### config.mk
export PLATFORM = asap7
export DESIGN_NAME = pipe_stage_skid_reg
export DESIGN_NICKNAME = d
export VERILOG_FILES = /design/src/rtl/pipe_stage_pkg.sv /design/src/rtl/pipe_entry_reg.sv /design/src/rtl/pipe_stage_skid_reg.sv
export SDC_FILE = /design/constraint.sdc
export NUM_CORES = 1
export LEC_CHECK = 0
export ABC_AREA = 1
export BUFFER_PORTS_ARGS = -buffer_cell BUFx2_ASAP7_75t_R
export CAP_MARGIN = 20
export CORE_ASPECT_RATIO = 0.8
export CORE_UTILIZATION = 50
export CORNER = BC
export DETAILED_ROUTE_END_ITERATION = 10
export GPL_TIMING_DRIVEN = 0
export PLACE_DENSITY = 0.69
export SLEW_MARGIN = 20
export SYNTH_ARGS = -nofsm -noshare
export SYNTH_HDL_FRONTEND = slang
export SYNTH_HIERARCHICAL = 1
export SYNTH_MINIMUM_KEEP_SIZE = 0
export SYNTH_SLANG_ARGS = --single-unit
### constraint.sdc
# times in ps, capacitances in fF
create_clock -name clk -period 210 [get_ports clk]
set_input_delay 31.5 -clock clk [delete_from_list [all_inputs] [get_ports clk]]
set_output_delay 31.5 -clock clk [all_outputs]
set_load 1 [all_outputs]
### src/rtl/pipe_stage_pkg.sv
// Shared state encoding and default bubble control value for the pipeline stage register.
package pipe_stage_pkg;

  typedef enum logic [1:0] {
    ST_EMPTY = 2'd0,
    ST_MAIN  = 2'd1,
    ST_SKID  = 2'd2
  } state_e;

  localparam int unsigned CTRL_BUBBLE_DEFAULT = 1;

endpackage

### src/rtl/pipe_entry_reg.sv
// One pipeline payload entry with load enable and synchronous clear-to-bubble.
module pipe_entry_reg
  import pipe_stage_pkg::*;
#(
  parameter int unsigned       DATA_W      = 32,
  parameter int unsigned       CTRL_W      = 2,
  parameter int unsigned       DST_W       = 5,
  parameter logic [CTRL_W-1:0] CTRL_BUBBLE = CTRL_W'(CTRL_BUBBLE_DEFAULT)
) (
  input  logic              clk,
  input  logic              clear,
  input  logic              load,
  input  logic [DATA_W-1:0] data_d,
  input  logic [DATA_W-1:0] alu_d,
  input  logic [CTRL_W-1:0] control_d,
  input  logic [DST_W-1:0]  regdst_d,
  output logic [DATA_W-1:0] data_q,
  output logic [DATA_W-1:0] alu_q,
  output logic [CTRL_W-1:0] control_q,
  output logic [DST_W-1:0]  regdst_q
);

  // Clear wins over load so a flush in the same cycle discards the incoming entry.
  always_ff @(posedge clk) begin
    if (clear) begin
      data_q    <= '0;
      alu_q     <= '0;
      control_q <= CTRL_BUBBLE;
      regdst_q  <= '0;
    end else if (load) begin
      data_q    <= data_d;
      alu_q     <= alu_d;
      control_q <= control_d;
      regdst_q  <= regdst_d;
    end
  end

endmodule

### src/rtl/pipe_stage_skid_reg.sv
// Pipeline stage register with valid/ready handshake and a one-entry skid buffer.
// Optional stall counter output enabled by defining PIPE_STAGE_PERF_EN.
module pipe_stage_skid_reg
  import pipe_stage_pkg::*;
#(
  parameter int unsigned       DATA_W      = 32,
  parameter int unsigned       CTRL_W      = 2,
  parameter int unsigned       DST_W       = 5,
  parameter logic [CTRL_W-1:0] CTRL_BUBBLE = CTRL_W'(CTRL_BUBBLE_DEFAULT),
  parameter int unsigned       CNT_W       = 16
) (
  input  logic              clk,
  input  logic              reset,
  input  logic              mem_flush,
  input  logic              in_valid,
  output logic              in_ready,
  input  logic [DATA_W-1:0] data_in,
  input  logic [DATA_W-1:0] alu_in,
  input  logic [CTRL_W-1:0] control_in,
  input  logic [DST_W-1:0]  regdst_in,
  output logic              out_valid,
  input  logic              out_ready,
  output logic [DATA_W-1:0] data_out,
  output logic [DATA_W-1:0] alu_out,
  output logic [CTRL_W-1:0] control_out,
  output logic [DST_W-1:0]  regdst_out
`ifdef PIPE_STAGE_PERF_EN
  ,
  output logic [CNT_W-1:0]  stall_cnt
`endif
);

  state_e state_q, state_d;

  logic acc, drn, kill;
  logic out_load, out_from_skid, out_bubble, skid_load;

  logic [DATA_W-1:0] skid_data, skid_alu;
  logic [CTRL_W-1:0] skid_control;
  logic [DST_W-1:0]  skid_regdst;

  assign acc       = in_valid & in_ready;
  assign drn       = out_valid & out_ready;
  assign kill      = ~reset | mem_flush;
  assign out_valid = (state_q != ST_EMPTY);

  always_comb begin
    state_d       = state_q;
    out_load      = 1'b0;
    out_from_skid = 1'b0;
    out_bubble    = 1'b0;
    skid_load     = 1'b0;
    unique case (state_q)
      ST_EMPTY: begin
        if (acc) begin
          out_load = 1'b1;
          state_d  = ST_MAIN;
        end
      end
      ST_MAIN: begin
        if (acc && drn) begin
          out_load = 1'b1;
        end else if (acc) begin
          skid_load = 1'b1;
          state_d   = ST_SKID;
        end else if (drn) begin
          out_bubble = 1'b1;
          state_d    = ST_EMPTY;
        end
      end
      ST_SKID: begin
        if (drn) begin
          out_load      = 1'b1;
          out_from_skid = 1'b1;
          state_d       = ST_MAIN;
        end
      end
      default: state_d = ST_EMPTY;
    endcase
  end

  // in_ready is registered from the next state so upstream sees a flop output.
  always_ff @(posedge clk) begin
    if (kill) begin
      state_q  <= ST_EMPTY;
      in_ready <= 1'b1;
    end else begin
      state_q  <= state_d;
      in_ready <= (state_d != ST_SKID);
    end
  end

  pipe_entry_reg #(
    .DATA_W      (DATA_W),
    .CTRL_W      (CTRL_W),
    .DST_W       (DST_W),
    .CTRL_BUBBLE (CTRL_BUBBLE)
  ) u_out_entry (
    .clk       (clk),
    .clear     (kill | out_bubble),
    .load      (out_load),
    .data_d    (out_from_skid ? skid_data    : data_in),
    .alu_d     (out_from_skid ? skid_alu     : alu_in),
    .control_d (out_from_skid ? skid_control : control_in),
    .regdst_d  (out_from_skid ? skid_regdst  : regdst_in),
    .data_q    (data_out),
    .alu_q     (alu_out),
    .control_q (control_out),
    .regdst_q  (regdst_out)
  );

  pipe_entry_reg #(
    .DATA_W      (DATA_W),
    .CTRL_W      (CTRL_W),
    .DST_W       (DST_W),
    .CTRL_BUBBLE (CTRL_BUBBLE)
  ) u_skid_entry (
    .clk       (clk),
    .clear     (kill),
    .load      (skid_load),
    .data_d    (data_in),
    .alu_d     (alu_in),
    .control_d (control_in),
    .regdst_d  (regdst_in),
    .data_q    (skid_data),
    .alu_q     (skid_alu),
    .control_q (skid_control),
    .regdst_q  (skid_regdst)
  );

`ifdef PIPE_STAGE_PERF_EN
  // Saturating count of cycles the downstream stage back-pressures a valid entry.
  always_ff @(posedge clk) begin
    if (!reset) begin
      stall_cnt <= '0;
    end else if (out_valid && !out_ready && (stall_cnt != '1)) begin
      stall_cnt <= stall_cnt + 1'b1;
    end
  end
`else
`endif

endmodule
==> results by group, run 1 <==
Timing
  • RSZ-0062 raised after global routing: yes
  • Worst Max-Slew Pin Slew: 51.54 ps
  • Fin. Hold Viols: 0
  • Max Clk Rate: 4920 MHz
  • Setup Skew: 3.226 ps
  • Crit share post-route: 0.9679
  • Hold_ws: 8.779 ps
  • Fin crit period: 203.3 ps
  • Slew Viols, Final: 0
  • Worst setup margin: 6.734 ps
  • Final setup vio count: 0
  • Worst rel slew slack: 0.8389

Final layout
  • Fin nets: 1410
  • Diodes inserted: 0
  • Share of cells above drive strength 1: 0.5130
  • Area grow syn2layout: 22.39%

Drt
  • Initial DRC count: 59
  • Post-DRT Antenna Nets: 0
  • Via/cell ratio: 5.805
  • Total wire length: 2398 um
  • Vias: 8446
  • DRC: 0
  • DR WL/cell: 1.648 um
  • TritonRoute pass-1 iters: 2

Setup path
  • Cells on worst reg2reg path: 10
  • Worst R2R End: u_out_entry/regdst_q[2]
  • Critical path startpoint category: register
  • Number of buffers and inverters on the critical path: 5
  • Crit-path max FO: 10
  • Worst EP required: 264 ps
  • CP top delay family: buffers and inverters
  • Worst path slowest cell: DFFHQNx2
  • Worst EP arrival: 257 ps
  • R2R setup slack: 7 ps
  • Max incr delay on CP: 46 ps
  • Worst-path cell chain: BUFx6f > AOI21x1 > NOR2x1 > NAND2x1 > INVx2 > BUFx12f > CKINVDCx16 > BUFx12f > NOR2x2 > NOR2x2
  • Crit Reg-Reg Startpoint: state_q[1]
  • CP Capture Type: register
  • Worst setup path class: reg -> reg

Placement
  • IO buf count: 148
  • Dpl ws: -11.22 ps
  • HPWL Detailed: 1771 um
  • Gpl congestion: 0.5282

Die
  • Die ar.: 344.5 um^2
  • Initial core utilization: 0.5087
  • Height of the die: 16.80 um
  • Die width: 20.50 um
  • Core area: 269.3 um^2
  • Boundary Pins: 149
  • Rows: 54

Pwr
  • LEAKAGE: 0.1059 uW
  • Power density over cell area: 16480 nW/um^2
  • VDD IR max: 6047 uV

Logic synthesis
  • Seq/Total Area, Yosys: 0.3087
  • Combinational family with the most area after synthesis: simple AND/OR/NAND/NOR gates
  • Cell Area, Synth: 137.0 um^2
  • Syn nets: 1093
  • Synth warnings: 34
  • Simple-Gate Fraction of Synth Area: 0.3590
  • #FFs+latches synth: 145
  • Post-synthesis adder-cell area fraction: 0
  • Syn Area/Cell: 0.1347 um^2
  • Syn Inst Count: 1017
  • Compound-gate portion of the synthesized area: 0.1854
  • XOR/XNOR share of the synthesized area: 0
  • Post-synth cell types: 19

Global route
  • Vias in the first global route: 8496
  • Largest net degree at the start of global routing: 17
  • First-pass GRT wire length: 4013 um
  • Total track usage: 0.09150
  • Residual overflow from global routing: 0

Outcome
  • Status: complete, no violations

Job
  • # Max-Cap Violations: 0

Clocking
  • CTS Sinks: 145
  • H-tree levels: 4
  • CTS tree: built
  • Worst skew pair latency: 62 ps
  • Clock transition at the registers of the reported paths: 15 ps
  • Cts bufs inserted: 17
  • Max Root-Sink Buffers: 2
  • Root Buffer Master: BUFx4

Hold path
  • Hold EP: u_skid_entry/data_q[20]
  • Worst hold path type: in -> reg
  • Hold depth: 5
  • Hold_sp: data_in[20]
## cells by family (layout without fill, tap and decap cells)
group	Yosys count	in the layout
AND/OR/NAND/NOR	368	368
AO/OA/AOI/OAI	218	218
buffers and inverters	286	616
flip-flops	145	145
## sequential cells by signal (all words and copies together), names as in the netlist, 5 cells and up
name	cells
u_skid_entry/alu_q	32
u_skid_entry/regdst_q	5
u_skid_entry/data_q	32
u_out_entry/alu_q	32
u_out_entry/regdst_q	5
u_out_entry/data_q	32
## repair_timing
| item | CTS | global route |
|---|---|---|
| setup buffers | 0 | 2 |
| hold buffers | 148 | 0 |
| pin swaps | 0 | 5 |
| resized for setup | 2 | 1 |
| setup endpoints to repair | 70 | 70 |
| hold endpoints to repair | 86 | 0 |
| cloned | 0 | 0 |
## cell type report
| class | instances | area (um^2) |
|---|---|---|
| Buffer | 60 | 9.331 |
| Clock buffer | 22 | 4.593 |
| Timing Repair Buffer | 298 | 21.81 |
| Multi-Input combinational cell | 586 | 74.56 |
| Fill cell | 1405 | 101.6 |
| Inverter | 226 | 10.82 |
| Sequential cell | 145 | 42.30 |
| Tap cell | 108 | 3.149 |
| Clock inverter | 10 | 1.064 |
## cells in the mapped netlist, drive strengths merged
| cell type | number | share of area |
|---|---|---|
| OAI21 | 212 | 0.18 |
| BUF | 60 | 0.068 |
| DFFHQN | 145 | 0.31 |
| INV | 224 | 0.072 |
| AND2 | 2 | 0.0017 |
| AND3 | 1 | 0.00064 |
| NAND2 | 80 | 0.057 |
| NOR2 | 285 | 0.30 |
| AOI21 | 5 | 0.0043 |
| AO21 | 1 | 0.00064 |
| CKINVDC | 2 | 0.0064 |
## worst reg2reg max path, stage by stage, from the launching register on
cell and delay (ps):
DFFHQNx2 46, BUFx6f 17, AOI21x1 12, NOR2x1 11, NAND2x1 13, INVx2 9, BUFx12f 16, CKINVDCx16 21
BUFx12f 24, NOR2x2 18, NOR2x2 8
## report_power, final
part / leakage [uW] / switching [uW] / internal, uW
Sequential: 0.0237 / 8.34 / 1080
Combinational: 0.0770 / 317 / 224
Clock: 0.00525 / 484 / 648
Total: 0.106 / 810 / 1950
## cell usage in the layout (no fill, tap or decap), drive strengths merged
master and instances:
DFFHQN 145, BUF 380, INV 234, AO21 1, OAI21 212, AND2 2
AND3 1, NOR2 285, AOI21 5, CKINVDC 2, NAND2 80
## worst max-delay path by stage
stage               start                      end  cells after the start  slack, ps
4_1_cts        state_q[1]    u_out_entry/alu_q[26]                     10          5
6_report       state_q[1]  u_out_entry/regdst_q[2]                     10          7
3_5_place_dp   state_q[1]    u_out_entry/alu_q[12]                     10        -11
2_1_floorplan  state_q[1]    u_out_entry/alu_q[10]                     10         12
3_3_place_gp   state_q[1]    u_out_entry/alu_q[12]                     10         -9
5_1_grt        state_q[1]  u_out_entry/regdst_q[2]                     10       -0.6
## per-stage QoR
step                total power (uW)  cell area (um^2)  instances    util  TNS, ps
floorplan                       1489             137.0       1017       -        0
global placement                1602             150.9       1273  0.5604   -417.2
detailed placement              1604             150.9       1273  0.5604   -563.7
CTS                             2784             167.4       1453  0.6216        0
global route                    2838             167.6       1455  0.6225  -0.6144
finish                          2763             167.6       1455  0.6225        0
## routing by layer
metal,GRT usage,vias up,routed length (um),part of all wire
M4,0.02828,102,141,0.059
M2,0.2162,4464,1026,0.43
M6,0,0,0,0
M3,0.1756,251,1133,0.47
M5,0.02771,0,97,0.040
M1,-,3629,-,-
M7,0,-,0,0
(Power assumes the default switching activity.)
==> run 2, diff against run 1 <==
==> constraint.sdc (replaced) <==
# times in ps, capacitances in fF
create_clock -name clk -period 198 [get_ports clk]
set_input_delay 29.7 -clock clk [delete_from_list [all_inputs] [get_ports clk]]
set_output_delay 29.7 -clock clk [all_outputs]
set_load 1 [all_outputs]
==> run 2 against run 1 <==
Against the previous run:
- largest power group unchanged
- clock skew about the same
- cell count grew 0.82%
- critical path depth up 1
- critical endpoint is now u_out_entry/regdst_q[1]
- clock power up 6%
- the run now ends with negative setup slack unresolved
- non-clock buffer count up 12
- core utilization increased by 0.47 points
- via count up 0.56%
- highest routed layer unchanged
- critical path type unchanged
==> results by group, run 2 (synthesized netlist as in run 1, its figures left out) <==
Outcome
  • Failing checks: negative setup slack
  • Status: finished with violations (was complete, no violations)

Setup path
  • Max incr delay on CP: 49 ps (was 46 ps)
  • Worst setup path class: reg -> reg (unchanged)
  • Critical path startpoint category: register (unchanged)
  • Cells on worst reg2reg path: 11 (was 10)
  • Worst-path cell chain: BUFx3 > NOR2x1 > NOR2x1 > NAND2x1 > INVx2 > BUFx12f > CKINVDCx16 > BUFx12f > BUFx12f > NOR2x2 > NOR2x2 (was BUFx6f > AOI21x1 > NOR2x1 > NAND2x1 > INVx2 > BUFx12f > CKINVDCx16 > BUFx12f > NOR2x2 > NOR2x2)
  • Most common cell on crit path: BUFx12f
  • Crit Reg-Reg Startpoint: state_q[1] (unchanged)
  • Worst Setup SP: state_q[1] (unchanged)
  • Worst path slowest cell: DFFHQNx2 (unchanged)
  • R2R setup slack: -3 ps (was 7 ps)
  • Crit-path max FO: 6 (was 10)
  • Worst EP arrival: 255 ps (was 257 ps)
  • CP Capture Type: register (unchanged)
  • Worst R2R End: u_out_entry/regdst_q[1] (was u_out_entry/regdst_q[2])
  • Worst EP required: 252 ps (was 264 ps)

Die
  • Boundary Pins: 149 (unchanged)
  • Initial core utilization: 0.5087 (unchanged)
  • Die ar.: 344.5 um^2 (unchanged)
  • Rows: 54 (unchanged)
  • Die width: 20.50 um (unchanged)
  • Height of the die: 16.80 um (unchanged)
  • Core area: 269.3 um^2 (unchanged)

Clocking
  • CTS Sinks: 145 (unchanged)
  • H-tree levels: 4 (unchanged)
  • Max Root-Sink Buffers: 2 (unchanged)
  • Cts bufs inserted: 17 (unchanged)
  • Clock transition at the registers of the reported paths: 15 ps (about the same)
  • Worst skew pair latency: 62 ps (about the same)
  • Root Buffer Master: BUFx4 (unchanged)
  • CTS tree: built (unchanged)

Timing
  • Worst setup margin: -2.681 ps (was 6.734 ps)
  • Crit share post-route: 1.014 (was 0.9679)
  • Slew Viols, Final: 0 (unchanged)
  • Final setup vio count: 15 (was 0)
  • RSZ-0062 raised after global routing: yes (unchanged)
  • Fin crit period: 200.7 ps (was 203.3 ps)
  • Setup Skew: 3.225 ps (was 3.226 ps)
  • Worst rel slew slack: 0.8402 (was 0.8389)
  • Max Clk Rate: 4983 MHz (was 4920 MHz)
  • Fin. Hold Viols: 0 (unchanged)
  • Worst Max-Slew Pin Slew: 51.15 ps (was 51.54 ps)

Job
  • # Max-Cap Violations: 0 (unchanged)

Drt
  • DR WL/cell: 1.653 um (was 1.648 um)
  • Vias: 8493 (was 8446)
  • Post-DRT Antenna Nets: 0 (unchanged)
  • TritonRoute pass-1 iters: 2 (unchanged)
  • Initial DRC count: 74 (was 59)
  • DRC: 0 (unchanged)
  • Via/cell ratio: 5.789 (was 5.805)
  • Total wire length: 2425 um (was 2398 um)

Final layout
  • Share of cells above drive strength 1: 0.5173 (was 0.5130)
  • Fin nets: 1422 (was 1410)
  • Commonest non-fill, non-tap cells in the layout: BUFx2, NOR2x2, INVx1, OAI21x1, DFFHQNx1 (unchanged)
  • Diodes inserted: 0 (unchanged)
  • Area grow syn2layout: 23.30% (was 22.39%)
  • Fillers: 1398 (was 1405)
  • Most common cell after layout, fill and taps aside: BUFx2 (unchanged)

Hold path
  • Hold_sp: data_in[20] (unchanged)
  • Hold EP: u_skid_entry/data_q[20] (unchanged)
  • Hold depth: 5 (unchanged)
  • Worst hold path type: in -> reg (unchanged)

Pwr
  • LEAKAGE: 0.1069 uW (was 0.1059 uW)
  • VDD IR max: 6418 uV (was 6047 uV)
  • Tot Pwr: 2944 uW (was 2763 uW)
  • Power density over cell area: 17430 nW/um^2 (was 16480 nW/um^2)

Global route
  • Largest net degree at the start of global routing: 17 (unchanged)
  • Residual overflow from global routing: 0 (unchanged)
  • First-pass GRT wire length: 4020 um (was 4013 um)
  • Vias in the first global route: 8513 (was 8496)
  • Total track usage: 0.09162 (was 0.09150)

Placement
  • IO buf count: 148 (unchanged)
  • HPWL Detailed: 1771 um (unchanged)
  • Dpl ws: -23.22 ps (was -11.22 ps)
  • Gpl congestion: 0.5282 (unchanged)
## run 2: cell types whose count changed in the layout (fill, tap and decap cells not counted)
cell     delta
BUFx4f      +5
BUFx3       +4
BUFx6f      +4
BUFx12f     -1
## run 2: repair_timing
action                                  CTS  global route
endpoints found under the hold margin   122             0
gates cloned                              0             3
endpoints found under the setup margin   70            70
hold buffers                            148             0
setup buffers                             4             9
pin swaps                                 0            35
resized for setup                         3            12
## run 2: per-layer routing
layer	global-route usage	wire, um	up-vias
M1	-	-	3653
M2	0.2164	1031	4465
M3	0.1762	1144	273
M4	0.02793	151	102
M5	0.02771	97	0
M6	0	0	0
M7	0	0	-
## run 2: worst max-delay path by stage
stage	slack, ps	cells past startpoint	end
3_5_place_dp	-23	10	u_out_entry/alu_q[12]
5_1_grt	-11	11	u_out_entry/data_q[8]
2_1_floorplan	0.4	10	u_out_entry/alu_q[10]
6_report	-3	11	u_out_entry/regdst_q[1]
4_1_cts	1	10	u_out_entry/alu_q[26]
3_3_place_gp	-21	10	u_out_entry/alu_q[12]
## run 2: worst max-delay path: cells and delay by family, from the launching register on
| kind | cells | cell delay [ps] |
|---|---|---|
| buffers and inverters | 6 | 82 |
| DFF | 1 | 49 |
| and+or+nand+nor | 5 | 49 |
## run 2: layout make-up
class,instances,area [um^2],share of cell area
multi-input combinational,586,74.56,0.4415
sequential,145,42.30,0.2505
timing repair buffer,312,23.42,0.1387
inverter,226,10.82,0.06406
buffer,58,8.981,0.05318
clock buffer,22,4.593,0.02720
tap,108,3.149,0.01865
clock inverter,10,1.064,0.006302
## run 2: stage by stage
stage	instances	setup TNS (ps)	area [um^2]	util	hold WS, ps
finish	1467	-25.90	168.9	0.6272	6.939
global route	1467	-332.7	168.9	0.6272	3.352
CTS	1457	0	167.7	0.6230	3.881
detailed placement	1273	-1404	150.9	0.5604	46.46
global placement	1273	-1257	150.9	0.5604	45.95
floorplan	1017	0	137.0	-	33.20
## run 2: power by group
group | total [uW] | internal, uW | leakage (uW) | switching (uW)
Clock | 1200 | 688 | 0.00525 | 514
Sequential | 1160 | 1150 | 0.0237 | 8.89
Combinational | 587 | 248 | 0.0779 | 339
Total | 2940 | 2080 | 0.107 | 862
